$ cat config.mk
export PLATFORM = ihp-sg13g2
export DESIGN_NAME = fwd_scoreboard
export DESIGN_NICKNAME = d
export VERILOG_FILES = /design/src/rtl/fwd_scoreboard.sv
export SDC_FILE = /design/constraint.sdc
export NUM_CORES = 1
export LEC_CHECK = 0
export ABC_AREA = 0
export BUFFER_PORTS_ARGS = -buffer_cell sg13g2_buf_4
export CAP_MARGIN = 15
export CORE_UTILIZATION = 40
export CTS_CLUSTER_SIZE = 7
export DETAILED_ROUTE_END_ITERATION = 8
export PLACE_DENSITY = 0.71
export REMOVE_ABC_BUFFERS = 1
export SYNTH_ARGS = -nofsm -noshare
export SYNTH_HDL_FRONTEND = slang
export SYNTH_SLANG_ARGS = --single-unit
export TNS_END_PERCENT = 20
$ cat constraint.sdc
create_clock -name clk_i -period 1.7 [get_ports clk_i]
set_input_delay 0.085 -clock clk_i [delete_from_list [all_inputs] [get_ports clk_i]]
set_output_delay 0.085 -clock clk_i [all_outputs]
set_load 0.1 [all_outputs]
$ cat src/rtl/fwd_scoreboard.sv
// rtl/fwd_scoreboard.sv - forwarding and load-use hazard scoreboard for the EX operand muxes
//
// Tracks every accepted register-writing instruction through NSTG downstream
// stages (0 = MEM, 1 = WB, ...) and, per source operand, selects the youngest
// in-flight result once it is available, or raises a stall when it is not.
//
// Ports:
//   clk_i, rst_n_i      clock, synchronous active-low reset
//   flush_i             drop every tracked instruction and the one in the issue slot
//   issue_valid_i       instruction present in the issue slot
//   issue_we_i          it writes a register
//   issue_rd_i          its destination register
//   issue_rdy_i         first stage index whose stg_data holds its result
//   src_addr_i          source register addresses, operand i at [i*AW +: AW]
//   src_use_i           operand i is actually read
//   rf_data_i           register-file read data per operand
//   stg_data_i          result data held in stage k, at [k*DW +: DW]
//   fw_data_o           selected operand data
//   fw_hit_o            operand i taken from the pipeline
//   fw_stg_o            stage index forwarded from (0 when no hit)
//   stall_o             issue slot must hold
//   stall_cnt_o         saturating count of stall cycles

module fwd_scoreboard #(
  parameter int DW   = 32,
  parameter int AW   = 5,
  parameter int NSTG = 3,
  parameter int NSRC = 2,
  parameter int SW   = $clog2(NSTG) + 1
) (
  input  logic               clk_i,
  input  logic               rst_n_i,
  input  logic               flush_i,
  input  logic               issue_valid_i,
  input  logic               issue_we_i,
  input  logic [AW-1:0]      issue_rd_i,
  input  logic [SW-1:0]      issue_rdy_i,
  input  logic [NSRC*AW-1:0] src_addr_i,
  input  logic [NSRC-1:0]    src_use_i,
  input  logic [NSRC*DW-1:0] rf_data_i,
  input  logic [NSTG*DW-1:0] stg_data_i,
  output logic [NSRC*DW-1:0] fw_data_o,
  output logic [NSRC-1:0]    fw_hit_o,
  output logic [NSRC*SW-1:0] fw_stg_o,
  output logic               stall_o,
  output logic [15:0]        stall_cnt_o
);

  // Tracker: entry k holds the instruction accepted k+1 cycles ago.
  logic [NSTG-1:0] valid_q, valid_d;
  logic [NSTG-1:0] we_q;
  logic [AW-1:0]   rd_q  [NSTG];
  logic [SW-1:0]   rdy_q [NSTG];
  logic [15:0]     stall_cnt_q, stall_cnt_d;

  logic [NSRC-1:0] pending;
  logic [AW-1:0]   src;
  logic            found;
  logic [SW-1:0]   hit_stg;
  logic [SW-1:0]   hit_rdy;
  logic [DW-1:0]   hit_data;

  // Operand lookup and hazard detection.
  always_comb begin
    fw_data_o = rf_data_i;
    fw_hit_o  = '0;
    fw_stg_o  = '0;
    pending   = '0;
    src       = '0;
    found     = 1'b0;
    hit_stg   = '0;
    hit_rdy   = '0;
    hit_data  = '0;
    for (int i = 0; i < NSRC; i++) begin
      src      = src_addr_i[i*AW +: AW];
      found    = 1'b0;
      hit_stg  = '0;
      hit_rdy  = '0;
      hit_data = '0;
      // r0 is hardwired; a nonzero src also keeps rd==0 entries from matching.
      if (src_use_i[i] && (src != '0)) begin
        // Scan oldest to youngest so the youngest match is the one left standing.
        for (int k = NSTG - 1; k >= 0; k--) begin
          if (valid_q[k] && we_q[k] && (rd_q[k] == src)) begin
            found    = 1'b1;
            hit_stg  = SW'(k);
            hit_rdy  = rdy_q[k];
            hit_data = stg_data_i[k*DW +: DW];
          end
        end
      end
      if (found) begin
        if (hit_stg >= hit_rdy) begin
          fw_hit_o[i]             = 1'b1;
          fw_stg_o[i*SW +: SW]    = hit_stg;
          fw_data_o[i*DW +: DW]   = hit_data;
        end else begin
          // Youngest producer has not reached its result stage yet; an older
          // ready match must not be used instead.
          pending[i] = 1'b1;
        end
      end
    end
    stall_o = issue_valid_i && (|pending);
  end

  // Next-state for tracker valid bits and the stall counter.
  always_comb begin
    valid_d     = valid_q;
    stall_cnt_d = stall_cnt_q;
    if (flush_i) begin
      valid_d = '0;
    end else begin
      valid_d[0] = issue_valid_i && !stall_o;
      for (int k = 1; k < NSTG; k++) begin
        valid_d[k] = valid_q[k-1];
      end
    end
    if (stall_o && !flush_i && (stall_cnt_q != 16'hFFFF)) begin
      stall_cnt_d = stall_cnt_q + 16'd1;
    end
  end

  always_ff @(posedge clk_i) begin
    if (!rst_n_i) begin
      valid_q     <= '0;
      stall_cnt_q <= '0;
    end else begin
      valid_q     <= valid_d;
      stall_cnt_q <= stall_cnt_d;
    end
  end

  // Payload fields are only meaningful under valid, so they shift unreset.
  always_ff @(posedge clk_i) begin
    we_q[0]  <= issue_we_i;
    rd_q[0]  <= issue_rd_i;
    rdy_q[0] <= issue_rdy_i;
    for (int k = 1; k < NSTG; k++) begin
      we_q[k]  <= we_q[k-1];
      rd_q[k]  <= rd_q[k-1];
      rdy_q[k] <= rdy_q[k-1];
    end
  end

  assign stall_cnt_o = stall_cnt_q;

endmodule
==> run_summary.xml, run 1 <==
<?xml version="1.0" encoding="UTF-8"?>
<metrics>
  <group name="outcome">
    <metric name="outcome" unit="">finished, violations left</metric>
    <metric name="violations" unit="">setup timing</metric>
  </group>
  <group name="grt">
    <metric name="first_pass_grt_wire_length" unit="microns">44900</metric>
    <metric name="grt_use_metal2" unit="%">31.2</metric>
    <metric name="grt_busiest_layer" unit="">Metal2</metric>
    <metric name="grt_overall_usage" unit="%">12.8</metric>
    <metric name="first_global_vias" unit="">5845</metric>
    <metric name="groute.layer.metal4.usage" unit="%">0.217</metric>
    <metric name="grt_overflow" unit="">0</metric>
    <metric name="number_of_antenna_violations_at_the_first_check_in_global_routing" unit="">0</metric>
    <metric name="grt_use_metal3" unit="%">20.9</metric>
    <metric name="grt_start_max_net_pins" unit="">9</metric>
  </group>
  <group name="clock_network">
    <metric name="number_of_clock_sinks" unit="">46</metric>
    <metric name="cts_inserted_buffers" unit="">9</metric>
    <metric name="tritoncts_clock_tree" unit="">done</metric>
    <metric name="root_buffer_master" unit="">buf_8</metric>
    <metric name="clk_pin_slew_worst_paths" unit="ns">0.03</metric>
    <metric name="htree_levels" unit="">3</metric>
    <metric name="clockBufferDepth" unit="">2</metric>
    <metric name="insertion_delay" unit="ns">0.17</metric>
  </group>
  <group name="sta">
    <metric name="hold_slack" unit="ns">0.0875</metric>
    <metric name="finalCriticalPeriod" unit="ns">1.78</metric>
    <metric name="relSlewSlack" unit="%">87.8</metric>
    <metric name="unrepaired_setup_endpoints_after_global_routing" unit="">yes</metric>
    <metric name="hold_violations" unit="">0</metric>
    <metric name="timing.final.setup_violations" unit="">51</metric>
    <metric name="setup-tns-final" unit="ns">-1.64</metric>
    <metric name="fmax" unit="MHz">561</metric>
    <metric name="final_worst_path_setup_slack" unit="ns">-0.0812</metric>
    <metric name="fanout_violations" unit="">0</metric>
    <metric name="skew" unit="ns">0.00435</metric>
    <metric name="timing_max_transition_violations_final" unit="">0</metric>
    <metric name="worst_pin_slew" unit="ns">0.307</metric>
    <metric name="final.period_utilization" unit="%">105</metric>
  </group>
  <group name="die">
    <metric name="floorplan.die.height" unit="microns">177</metric>
    <metric name="floorplan.die_area" unit="sq um">31400</metric>
    <metric name="ioPinCount" unit="">274</metric>
    <metric name="die_w" unit="microns">177</metric>
    <metric name="core-area" unit="sq um">19800</metric>
    <metric name="taps" unit="">0</metric>
    <metric name="initial_utilization" unit="%">40.8</metric>
    <metric name="num_rows" unit="">37</metric>
  </group>
  <group name="routing">
    <metric name="via_per_inst" unit="">5.94</metric>
    <metric name="detail-route-antenna-nets" unit="">0</metric>
    <metric name="avgRoutedWirePerCell" unit="microns">31.2</metric>
    <metric name="detailedRoute.firstIterationViolations" unit="">470</metric>
    <metric name="firstDrtPassIters" unit="">5</metric>
    <metric name="routed_wire_length" unit="microns">31500</metric>
    <metric name="route.vias.total" unit="">5990</metric>
    <metric name="route.detailed.drc" unit="">0</metric>
  </group>
  <group name="worst_setup_path">
    <metric name="rr_worst_depth" unit="">12</metric>
    <metric name="worst_r2r_startpoint" unit="">rd_q[0][1]</metric>
    <metric name="worst_setup_path_endpoint" unit="">fw_data_o[60]</metric>
    <metric name="end_kind" unit="">output port</metric>
    <metric name="path_max_fanout" unit="">8</metric>
    <metric name="crit_required" unit="ns">1.62</metric>
    <metric name="ff2ff_setup_slack" unit="ns">-0.01</metric>
    <metric name="worst_setup_sp_type" unit="">register</metric>
    <metric name="arrival" unit="ns">1.70</metric>
    <metric name="critical_path.reg2reg.endpoint" unit="">stall_cnt_o[3]</metric>
    <metric name="critPathKind" unit="">register to output port</metric>
    <metric name="worst_setup_path_startpoint" unit="">rd_q[0][3]</metric>
  </group>
  <group name="place">
    <metric name="detailedPlace.worstSlack" unit="ns">-0.0193</metric>
    <metric name="dpl_cell_area" unit="sq um">12500</metric>
    <metric name="dp_hpwl" unit="microns">26100</metric>
    <metric name="finalWeightedCongestion" unit="">0.533</metric>
    <metric name="numPortBuffers" unit="">271</metric>
  </group>
  <group name="logic_synthesis">
    <metric name="synthesis.instances" unit="">620</metric>
    <metric name="synth.top_cell.area_share" unit="%">27.9</metric>
    <metric name="netlist_area" unit="sq um">8080</metric>
    <metric name="yosys.area_share.xor_xnor" unit="%">5.39</metric>
    <metric name="avgSynthCellArea" unit="sq um">13.0</metric>
    <metric name="synth.mux.area_fraction" unit="%">1.57</metric>
    <metric name="ys_dominant_reg_cell" unit="">dfrbpq_1</metric>
    <metric name="synth_comb_area_leader" unit="">compound AO/OA/AOI/OAI gates</metric>
    <metric name="synth_top_area_cell" unit="">dfrbpq_1</metric>
    <metric name="yosys_warnings" unit="">3</metric>
    <metric name="synth_cell_types" unit="">36</metric>
    <metric name="area_fraction_in_compound_gates_after_synthesis" unit="%">30.1</metric>
    <metric name="synth_register_bits" unit="">46</metric>
    <metric name="ys_seq_area_share" unit="%">27.9</metric>
    <metric name="synth_area_leaders" unit="">dfrbpq_1, a21o_1, a22oi_1, o21ai_1, nor2_1</metric>
    <metric name="synth_simple_gate_area_share" unit="%">26.1</metric>
  </group>
  <group name="finish">
    <metric name="layout_nets" unit="">1194</metric>
    <metric name="drive_above_1_share" unit="%">41.1</metric>
    <metric name="final_area" unit="sq um">14300</metric>
    <metric name="most-common-layout-cells" unit="">buf_4, buf_8, nor2_1</metric>
    <metric name="mostFrequentLayoutCell" unit="">buf_4</metric>
    <metric name="diodes" unit="">0</metric>
    <metric name="syn2layout_area_growth" unit="%">77.5</metric>
  </group>
  <group name="job">
    <metric name="max_cap_violations" unit="">0</metric>
  </group>
  <group name="power">
    <metric name="power-per-cell-area" unit="nW/um^2">218</metric>
    <metric name="max-vdd-ir-drop" unit="uV">3730</metric>
    <metric name="power_leakage" unit="nW">493</metric>
  </group>
  <group name="hold_path">
    <metric name="timing.hold.worst.class" unit="">input port to register</metric>
  </group>
</metrics>
cell usage after synthesis (4+ instances only):
| master | n |
|---|---|
| buf_8 | 8 |
| nor2_1 | 87 |
| xor2_1 | 30 |
| nor4_2 | 6 |
| buf_4 | 6 |
| or3_1 | 5 |
| nand2_1 | 77 |
| o21ai_1 | 80 |
| a21oi_1 | 10 |
| buf_2 | 16 |
| and2_1 | 14 |
| a21o_1 | 65 |
| dfrbpq_1 | 46 |
| nand4_1 | 7 |
| nand3_1 | 6 |
| nor3_1 | 4 |
| mux2_1 | 7 |
| and3_1 | 6 |
| buf_1 | 24 |
| nor3_2 | 7 |
| a22oi_1 | 69 |
| nor4_1 | 4 |
| inv_1 | 13 |
worst max-delay path, stage by stage (launching register included):
cell and delay [ns]:
dfrbpq_2 0.19, xor2_1 0.11, nor4_2 0.19, buf_1 0.12
nand2_1 0.08, buf_4 0.13, buf_2 0.11, buf_2 0.12
a21o_1 0.13, o21ai_1 0.17, buf_8 0.16
registers in the layout, summed over array words and instances, names as in the netlist:
register,cells
rd_q,15
rdy_q,9
stall_cnt_o,16
valid_q,3
we_q,3
worst min-delay path by stage:
| stage | from | cells after the start | end |
|---|---|---|---|
| after floorplan | issue_rd_i[0] | 0 | rd_q[0][0] |
| after global placement | issue_rdy_i[0] | 1 | rdy_q[0][0] |
| after detailed placement | issue_rdy_i[0] | 1 | rdy_q[0][0] |
| after CTS | issue_valid_i | 2 | valid_q[0] |
| after global routing | issue_valid_i | 2 | valid_q[0] |
| final | issue_valid_i | 2 | valid_q[0] |
layout make-up:
class	instances	area, sq um
clock buffer	9	212
inverter	13	70.8
clock inverter	2	10.9
timing repair buffer	387	6190
multi-input combinational	504	5240
fill	934	5460
tie	48	348
sequential	46	2270
logic make-up (layout without fill, tap and decap cells):
| group | after synthesis | after routing |
|---|---|---|
| other | 2 | 48 |
| XOR/XNOR | 30 | 30 |
| flip-flops | 46 | 46 |
| buffers and inverters | 68 | 411 |
| AND/OR/NAND/NOR | 240 | 240 |
| multiplexers | 7 | 7 |
| AO/OA/AOI/OAI | 227 | 227 |
power breakdown:
group / switching (mW) / internal (mW)
combinational: 0.525 / 0.454
sequential: 0.0143 / 1.48
clock: 0.263 / 0.392
total: 0.802 / 2.33
layer usage:
metal | wire length, microns | share of wire (%) | vias up
Metal5 | 36 | 0.11 | -
Metal3 | 14700 | 47 | 244
Metal1 | - | - | 2969
Metal2 | 15400 | 49 | 2773
Metal4 | 1290 | 4.1 | 4
stage by stage:
stage | std cells | utilization [%] | total power [mW]
2_1_floorplan | 611 | - | 1.90
3_3_place_gp | 964 | 62.9 | 2.30
3_5_place_dp | 964 | 62.9 | 2.32
4_1_cts | 997 | 69.5 | 3.10
5_1_grt | 1009 | 72.5 | 3.24
6_report | 1009 | 72.5 | 3.13
timing repair:
action,in CTS,in global routing
pin swaps,42,49
gates resized for setup,120,74
hold buffers,9,0
setup buffers,13,12
cloned,0,0
endpoints found under the setup margin,65,71
endpoints found under the hold margin,9,0
Power figures use the tool's default switching activity.
==> run 2, diff against run 1 <==
--- a/config.mk
+++ b/config.mk
@@ -6,7 +6,7 @@
 export NUM_CORES = 1
 export LEC_CHECK = 0
 export ABC_AREA = 0
-export BUFFER_PORTS_ARGS = -buffer_cell sg13g2_buf_4
+export BUFFER_PORTS_ARGS = -buffer_cell sg13g2_buf_2
 export CAP_MARGIN = 15
 export CORE_UTILIZATION = 40
 export CTS_CLUSTER_SIZE = 7
==> constraint.sdc (replaced) <==
create_clock -name clk_i -period 2.1 [get_ports clk_i]
set_input_delay 0.105 -clock clk_i [delete_from_list [all_inputs] [get_ports clk_i]]
set_output_delay 0.105 -clock clk_i [all_outputs]
set_load 0.05 [all_outputs]
==> run 2 against run 1 <==
The run now ends clean. Sequential power fell by 19%. Combinational power fell by 55%. Setup slack improved by 0.21 ns. Via count fell by 8.5%. Global-route usage fell by 2.1 points. Die area did not move.
==> run_summary.xml, run 2 (synthesis gave the netlist of run 1 again) <==
<?xml version="1.0" encoding="UTF-8"?>
<metrics>
  <group name="routing">
    <metric name="firstDrtPassIters" unit="">4</metric>
    <metric name="detail-route-antenna-nets" unit="">0</metric>
    <metric name="detailedRoute.firstIterationViolations" unit="">384</metric>
    <metric name="route.detailed.drc" unit="">0</metric>
    <metric name="route.vias.total" unit="">5481</metric>
    <metric name="via_per_inst" unit="">5.66</metric>
    <metric name="avgRoutedWirePerCell" unit="microns">27.2</metric>
    <metric name="routed_wire_length" unit="microns">26300</metric>
  </group>
  <group name="finish">
    <metric name="final_area" unit="sq um">11100</metric>
    <metric name="syn2layout_area_growth" unit="%">36.7</metric>
    <metric name="ff_latch_area" unit="sq um">2250</metric>
    <metric name="drive_above_1_share" unit="%">31.8</metric>
    <metric name="mostFrequentLayoutCell" unit="">buf_2</metric>
    <metric name="diodes" unit="">0</metric>
    <metric name="layout_nets" unit="">1154</metric>
    <metric name="most-common-layout-cells" unit="">buf_2, nor2_1, o21ai_1</metric>
    <metric name="multiInputGateArea" unit="sq um">5110</metric>
    <metric name="layoutNonFillerInstCount" unit="">969</metric>
    <metric name="largest_register_ff_count" unit="">16</metric>
    <metric name="fill_cells" unit="">1214</metric>
  </group>
  <group name="sta">
    <metric name="unrepaired_setup_endpoints_after_global_routing" unit="">no</metric>
    <metric name="finalCriticalPeriod" unit="ns">1.97</metric>
    <metric name="worst_pin_slew" unit="ns">0.361</metric>
    <metric name="hold_slack" unit="ns">0.0198</metric>
    <metric name="fmax" unit="MHz">507</metric>
    <metric name="hold_violations" unit="">0</metric>
    <metric name="timing.final.setup_violations" unit="">0</metric>
    <metric name="timing_max_transition_violations_final" unit="">0</metric>
    <metric name="final.period_utilization" unit="%">93.8</metric>
    <metric name="skew" unit="ns">0.00416</metric>
    <metric name="relSlewSlack" unit="%">85.6</metric>
    <metric name="fanout_violations" unit="">0</metric>
  </group>
  <group name="grt">
    <metric name="grt_overall_usage" unit="%">10.7</metric>
    <metric name="first_global_vias" unit="">5431</metric>
    <metric name="number_of_antenna_violations_at_the_first_check_in_global_routing" unit="">0</metric>
    <metric name="grt_start_max_net_pins" unit="">9</metric>
    <metric name="grt_overflow" unit="">0</metric>
    <metric name="first_pass_grt_wire_length" unit="microns">38000</metric>
  </group>
  <group name="die">
    <metric name="floorplan.die_area" unit="sq um">31400</metric>
    <metric name="die_w" unit="microns">177</metric>
    <metric name="taps" unit="">0</metric>
    <metric name="floorplan.die.height" unit="microns">177</metric>
    <metric name="num_rows" unit="">37</metric>
    <metric name="initial_utilization" unit="%">40.8</metric>
    <metric name="core-area" unit="sq um">19800</metric>
    <metric name="ioPinCount" unit="">274</metric>
  </group>
  <group name="power">
    <metric name="power_leakage" unit="nW">595</metric>
    <metric name="power.total" unit="mW">2.17</metric>
    <metric name="max-vdd-ir-drop" unit="uV">4210</metric>
    <metric name="power-per-cell-area" unit="nW/um^2">196</metric>
  </group>
  <group name="clock_network">
    <metric name="number_of_clock_sinks" unit="">46</metric>
    <metric name="cts_setup_buffers" unit="">0</metric>
    <metric name="clk_pin_slew_worst_paths" unit="ns">0.03</metric>
    <metric name="root_buffer_master" unit="">buf_8</metric>
    <metric name="htree_levels" unit="">3</metric>
    <metric name="tritoncts_clock_tree" unit="">done</metric>
    <metric name="insertion_delay" unit="ns">0.17</metric>
    <metric name="ctsHoldBuffers" unit="">0</metric>
    <metric name="post_cts.resized_instances" unit="">0</metric>
    <metric name="clockBufferDepth" unit="">2</metric>
    <metric name="cts_inserted_buffers" unit="">9</metric>
  </group>
  <group name="worst_setup_path">
    <metric name="cp_slowest_cell" unit="">nor4_2</metric>
    <metric name="max_stage_delay" unit="ns">0.23</metric>
    <metric name="crit_path_cell_trace" unit="">xor2_1, nor4_2, and3_1, a221oi_1, o21ai_1, buf_4, buf_1, nand2_1, o21ai_1, buf_2</metric>
    <metric name="critPathKind" unit="">register to output port</metric>
    <metric name="end_kind" unit="">output port</metric>
    <metric name="worst_setup_sp_type" unit="">register</metric>
    <metric name="ff2ff_setup_slack" unit="ns">0.39</metric>
    <metric name="arrival" unit="ns">1.87</metric>
    <metric name="dominant_cell_type_by_count_on_the_critical_path" unit="">o21ai_1</metric>
    <metric name="path_max_fanout" unit="">8</metric>
    <metric name="crit_required" unit="ns">2.00</metric>
  </group>
  <group name="job">
    <metric name="max_cap_violations" unit="">0</metric>
  </group>
  <group name="place">
    <metric name="dpl_cell_area" unit="sq um">10800</metric>
    <metric name="numPortBuffers" unit="">271</metric>
    <metric name="finalWeightedCongestion" unit="">0.528</metric>
    <metric name="dp_hpwl" unit="microns">23100</metric>
    <metric name="placedCellCount" unit="">958</metric>
  </group>
  <group name="outcome">
    <metric name="outcome" unit="">complete, no violations</metric>
  </group>
  <group name="hold_path">
    <metric name="timing.hold.worst.class" unit="">input port to register</metric>
  </group>
</metrics>
-- run 2: through the flow --
| stage | setup slack (ns) | utilization, % | TNS [ns] |
|---|---|---|---|
| floorplan | -0.349 | - | -22.75 |
| detailed placement | 0.322 | 54.7 | 0 |
| finish | 0.129 | 55.8 | 0 |
| global placement | 0.311 | 54.7 | 0 |
| CTS | 0.129 | 55.8 | 0 |
| global route | 0.00109 | 55.8 | 0 |
-- run 2: final timing paths --
check | endpoint | depth (start not counted) | startpoint
setup reg to reg | stall_cnt_o[4] | 9 | rd_q[0][8]
hold / removal | rdy_q[0][0] | 1 | issue_rdy_i[0]
setup / recovery | fw_data_o[50] | 10 | rd_q[0][10]
hold reg to reg | rdy_q[0][6] | 0 | rdy_q[0][3]
-- run 2: area by class of cell --
class | instances | area share [%]
clock buffers | 9 | 1.92
clock inverters | 2 | 0.0985
inverters | 13 | 0.640
multi-input cells | 504 | 46.2
flip-flops and latches | 46 | 20.4
tie cells | 48 | 3.15
repair buffers | 347 | 27.6
-- run 2: critical path: cells and delay by family, from the launching register on --
| family | cells | cell delay, ns |
|---|---|---|
| flops | 1 | 0.19 |
| buf+inv | 3 | 0.54 |
| simple gates | 3 | 0.50 |
| compound gates | 3 | 0.35 |
| xor+xnor | 1 | 0.11 |
-- run 2: report_power, final --
part | internal (mW) | total (mW) | switching [mW]
clock network | 0.317 | 0.528 | 0.210
logic | 0.166 | 0.437 | 0.271
registers | 1.20 | 1.21 | 0.0115
total | 1.68 | 2.17 | 0.493
-- run 2: metal layers --
metal / wire, microns / GRT usage, % / part of all wire (%) / up-vias
Metal4: 824 / 0.101 / 3.1 / 2
Metal2: 12200 / 24.7 / 46 / 2469
Metal1: - / - / - / 2876
Metal5: 4 / 0 / 0.015 / -
Metal3: 13300 / 18.6 / 50 / 134
==> run 3, diff against run 2 <==
--- a/config.mk
+++ b/config.mk
@@ -11,7 +11,7 @@
 export CORE_UTILIZATION = 40
 export CTS_CLUSTER_SIZE = 7
 export DETAILED_ROUTE_END_ITERATION = 8
-export PLACE_DENSITY = 0.71
+export PLACE_DENSITY = 0.73
 export REMOVE_ABC_BUFFERS = 1
 export SYNTH_ARGS = -nofsm -noshare
 export SYNTH_HDL_FRONTEND = slang
==> constraint.sdc (replaced) <==
create_clock -name clk_i -period 1.67 [get_ports clk_i]
set_input_delay 0.0835 -clock clk_i [delete_from_list [all_inputs] [get_ports clk_i]]
set_output_delay 0.0835 -clock clk_i [all_outputs]
set_load 0.05 [all_outputs]
==> run 3 against run 2 <==
The run now ends with setup timing unresolved. Critical endpoint is now fw_data_o[26]. Critical path depth stayed put. Register-to-register slack worse by 0.35 ns. Hold slack better by 0.081 ns. Clock skew is 0.00065 ns lower. Sequential share of layout area is 2.3 points lower.
==> run_summary.xml, run 3 (synthesis gave the netlist of run 1 again) <==
<?xml version="1.0" encoding="UTF-8"?>
<metrics>
  <group name="outcome">
    <metric name="outcome" unit="">finished, violations left</metric>
    <metric name="violations" unit="">setup timing</metric>
  </group>
  <group name="finish">
    <metric name="layout_nets" unit="">1197</metric>
    <metric name="diodes" unit="">0</metric>
    <metric name="syn2layout_area_growth" unit="%">55.4</metric>
    <metric name="drive_above_1_share" unit="%">39.0</metric>
    <metric name="largest_register_ff_count" unit="">16</metric>
    <metric name="mostFrequentLayoutCell" unit="">buf_2</metric>
    <metric name="final_area" unit="sq um">12600</metric>
    <metric name="post_layout_utilization_of_the_core" unit="%">63.5</metric>
    <metric name="most-common-layout-cells" unit="">buf_2, nor2_1, o21ai_1</metric>
  </group>
  <group name="job">
    <metric name="max_cap_violations" unit="">0</metric>
  </group>
  <group name="sta">
    <metric name="hold_violations" unit="">0</metric>
    <metric name="final.period_utilization" unit="%">103</metric>
    <metric name="hold_slack" unit="ns">0.101</metric>
    <metric name="skew" unit="ns">0.00351</metric>
    <metric name="fanout_violations" unit="">0</metric>
    <metric name="unrepaired_setup_endpoints_after_global_routing" unit="">yes</metric>
    <metric name="setup-tns-final" unit="ns">-0.773</metric>
    <metric name="fmax" unit="MHz">583</metric>
    <metric name="timing.final.setup_violations" unit="">42</metric>
    <metric name="relSlewSlack" unit="%">89.5</metric>
    <metric name="worst_pin_slew" unit="ns">0.264</metric>
    <metric name="finalCriticalPeriod" unit="ns">1.72</metric>
    <metric name="timing_max_transition_violations_final" unit="">0</metric>
    <metric name="final_worst_path_setup_slack" unit="ns">-0.0452</metric>
  </group>
  <group name="die">
    <metric name="core-area" unit="sq um">19800</metric>
    <metric name="taps" unit="">0</metric>
    <metric name="floorplan.die.height" unit="microns">177</metric>
    <metric name="die_w" unit="microns">177</metric>
    <metric name="initial_utilization" unit="%">40.8</metric>
    <metric name="num_rows" unit="">37</metric>
    <metric name="ioPinCount" unit="">274</metric>
    <metric name="floorplan.die_area" unit="sq um">31400</metric>
  </group>
  <group name="grt">
    <metric name="first_global_vias" unit="">5717</metric>
    <metric name="grt_start_max_net_pins" unit="">9</metric>
    <metric name="number_of_antenna_violations_at_the_first_check_in_global_routing" unit="">0</metric>
    <metric name="first_pass_grt_wire_length" unit="microns">39800</metric>
    <metric name="grt_overflow" unit="">0</metric>
    <metric name="grt_overall_usage" unit="%">11.2</metric>
  </group>
  <group name="power">
    <metric name="max-vdd-ir-drop" unit="uV">6820</metric>
    <metric name="power-per-cell-area" unit="nW/um^2">226</metric>
    <metric name="power_leakage" unit="nW">555</metric>
  </group>
  <group name="place">
    <metric name="finalWeightedCongestion" unit="">0.524</metric>
    <metric name="dpl_cell_area" unit="sq um">11000</metric>
    <metric name="numPortBuffers" unit="">271</metric>
    <metric name="dp_hpwl" unit="microns">23100</metric>
  </group>
  <group name="routing">
    <metric name="metal3WireLength" unit="microns">13900</metric>
    <metric name="routed_wire_length" unit="microns">28200</metric>
    <metric name="metal4_length" unit="microns">901</metric>
    <metric name="via_per_inst" unit="">5.72</metric>
    <metric name="wl_metal2" unit="microns">13400</metric>
    <metric name="route.vias.total" unit="">5791</metric>
    <metric name="detailedRoute.firstIterationViolations" unit="">377</metric>
    <metric name="detail-route-antenna-nets" unit="">0</metric>
    <metric name="firstDrtPassIters" unit="">5</metric>
    <metric name="route.detailed.drc" unit="">0</metric>
    <metric name="avgRoutedWirePerCell" unit="microns">27.9</metric>
  </group>
  <group name="worst_setup_path">
    <metric name="crit_path_cell_trace" unit="">xor2_1, nor3_2, nand2_2, a221oi_1, nor2_1, or2_1, buf_8, buf_1, o21ai_1, buf_4</metric>
    <metric name="max_stage_delay" unit="ns">0.20</metric>
    <metric name="crit_required" unit="ns">1.59</metric>
    <metric name="end_kind" unit="">output port</metric>
    <metric name="cp_top_family" unit="">simple AND/OR/NAND/NOR gates</metric>
    <metric name="path_max_fanout" unit="">8</metric>
    <metric name="critPathKind" unit="">register to output port</metric>
    <metric name="worst-path-buf-inv" unit="">3</metric>
    <metric name="worst_setup_sp_type" unit="">register</metric>
    <metric name="cp_slowest_cell" unit="">a221oi_1</metric>
    <metric name="arrival" unit="ns">1.63</metric>
  </group>
  <group name="clock_network">
    <metric name="root_buffer_master" unit="">buf_8</metric>
    <metric name="tritoncts_clock_tree" unit="">done</metric>
    <metric name="clk_pin_slew_worst_paths" unit="ns">0.03</metric>
    <metric name="number_of_clock_sinks" unit="">46</metric>
    <metric name="htree_levels" unit="">3</metric>
    <metric name="insertion_delay" unit="ns">0.17</metric>
    <metric name="clockBufferDepth" unit="">2</metric>
    <metric name="cts_inserted_buffers" unit="">9</metric>
  </group>
  <group name="hold_path">
    <metric name="timing.hold.worst.class" unit="">input port to register</metric>
  </group>
</metrics>
-- run 3: cell count changes in the layout (fill, tap and decap cells not counted), moves of 2 or more --
| cell | before | now |
|---|---|---|
| nor4_1 | 4 | 2 |
| dfrbpq_1 | 46 | 38 |
| buf_2 | 275 | 227 |
| and2_2 | 1 | 4 |
| nand2_2 | 3 | 14 |
| dlygate4sd3_1 | 0 | 9 |
| buf_4 | 2 | 75 |
| buf_8 | 10 | 43 |
| buf_1 | 69 | 44 |
| dfrbpq_2 | 0 | 8 |
| and2_1 | 14 | 11 |
| nand2_1 | 77 | 66 |
| nor4_2 | 6 | 8 |
-- run 3: final cells by class --
cell class | count | area [sq um]
Multi-Input combinational cell | 504 | 5190
Sequential cell | 46 | 2270
Inverter | 13 | 70.8
Tie cell | 48 | 348
Timing Repair Buffer | 390 | 4460
Fill cell | 1026 | 7240
Clock buffer | 9 | 212
Clock inverter | 2 | 10.9
-- run 3: worst paths after layout --
path | from | end | slack [ns] | cells after the start
max | rd_q[0][7] | fw_data_o[26] | -0.05 | 10
min | issue_valid_i | valid_q[0] | 0.10 | 2
max reg2reg | rd_q[0][13] | stall_cnt_o[7] | 0.04 | 11
min reg2reg | rdy_q[0][3] | rdy_q[0][6] | 0.19 | 0
-- run 3: report_power, final --
| group | internal, mW | total (mW) | switching, mW |
|---|---|---|---|
| logic | 0.287 | 0.649 | 0.362 |
| registers | 1.51 | 1.52 | 0.0140 |
| clock network | 0.399 | 0.673 | 0.273 |
| total | 2.19 | 2.84 | 0.649 |
-- run 3: per-stage QoR --
stage / setup slack, ns / std cells / total power, mW
CTS: -0.0587 / 1001 / 2.82
floorplan: -0.758 / 611 / 1.79
global route: -0.187 / 1012 / 2.94
global placement: 0.0138 / 963 / 2.07
finish: -0.0452 / 1012 / 2.84
detailed placement: -0.0255 / 963 / 2.08
-- run 3: timing repair --
action / 4_1_cts / 5_1_grt
endpoints found under the setup margin: 67 / 81
hold buffers: 8 / 1
gates resized for setup: 98 / 76
setup buffers: 20 / 11
endpoints found under the hold margin: 8 / 1
pin swaps: 56 / 37
-- run 3: layer usage --
metal   share of wire [%]  up-vias  track usage [%]
Metal1                  -     2969                -
Metal2                 48     2673             25.6
Metal3                 49      147             19.3
Metal4                3.2        2            0.491
Metal5              0.043        -                0
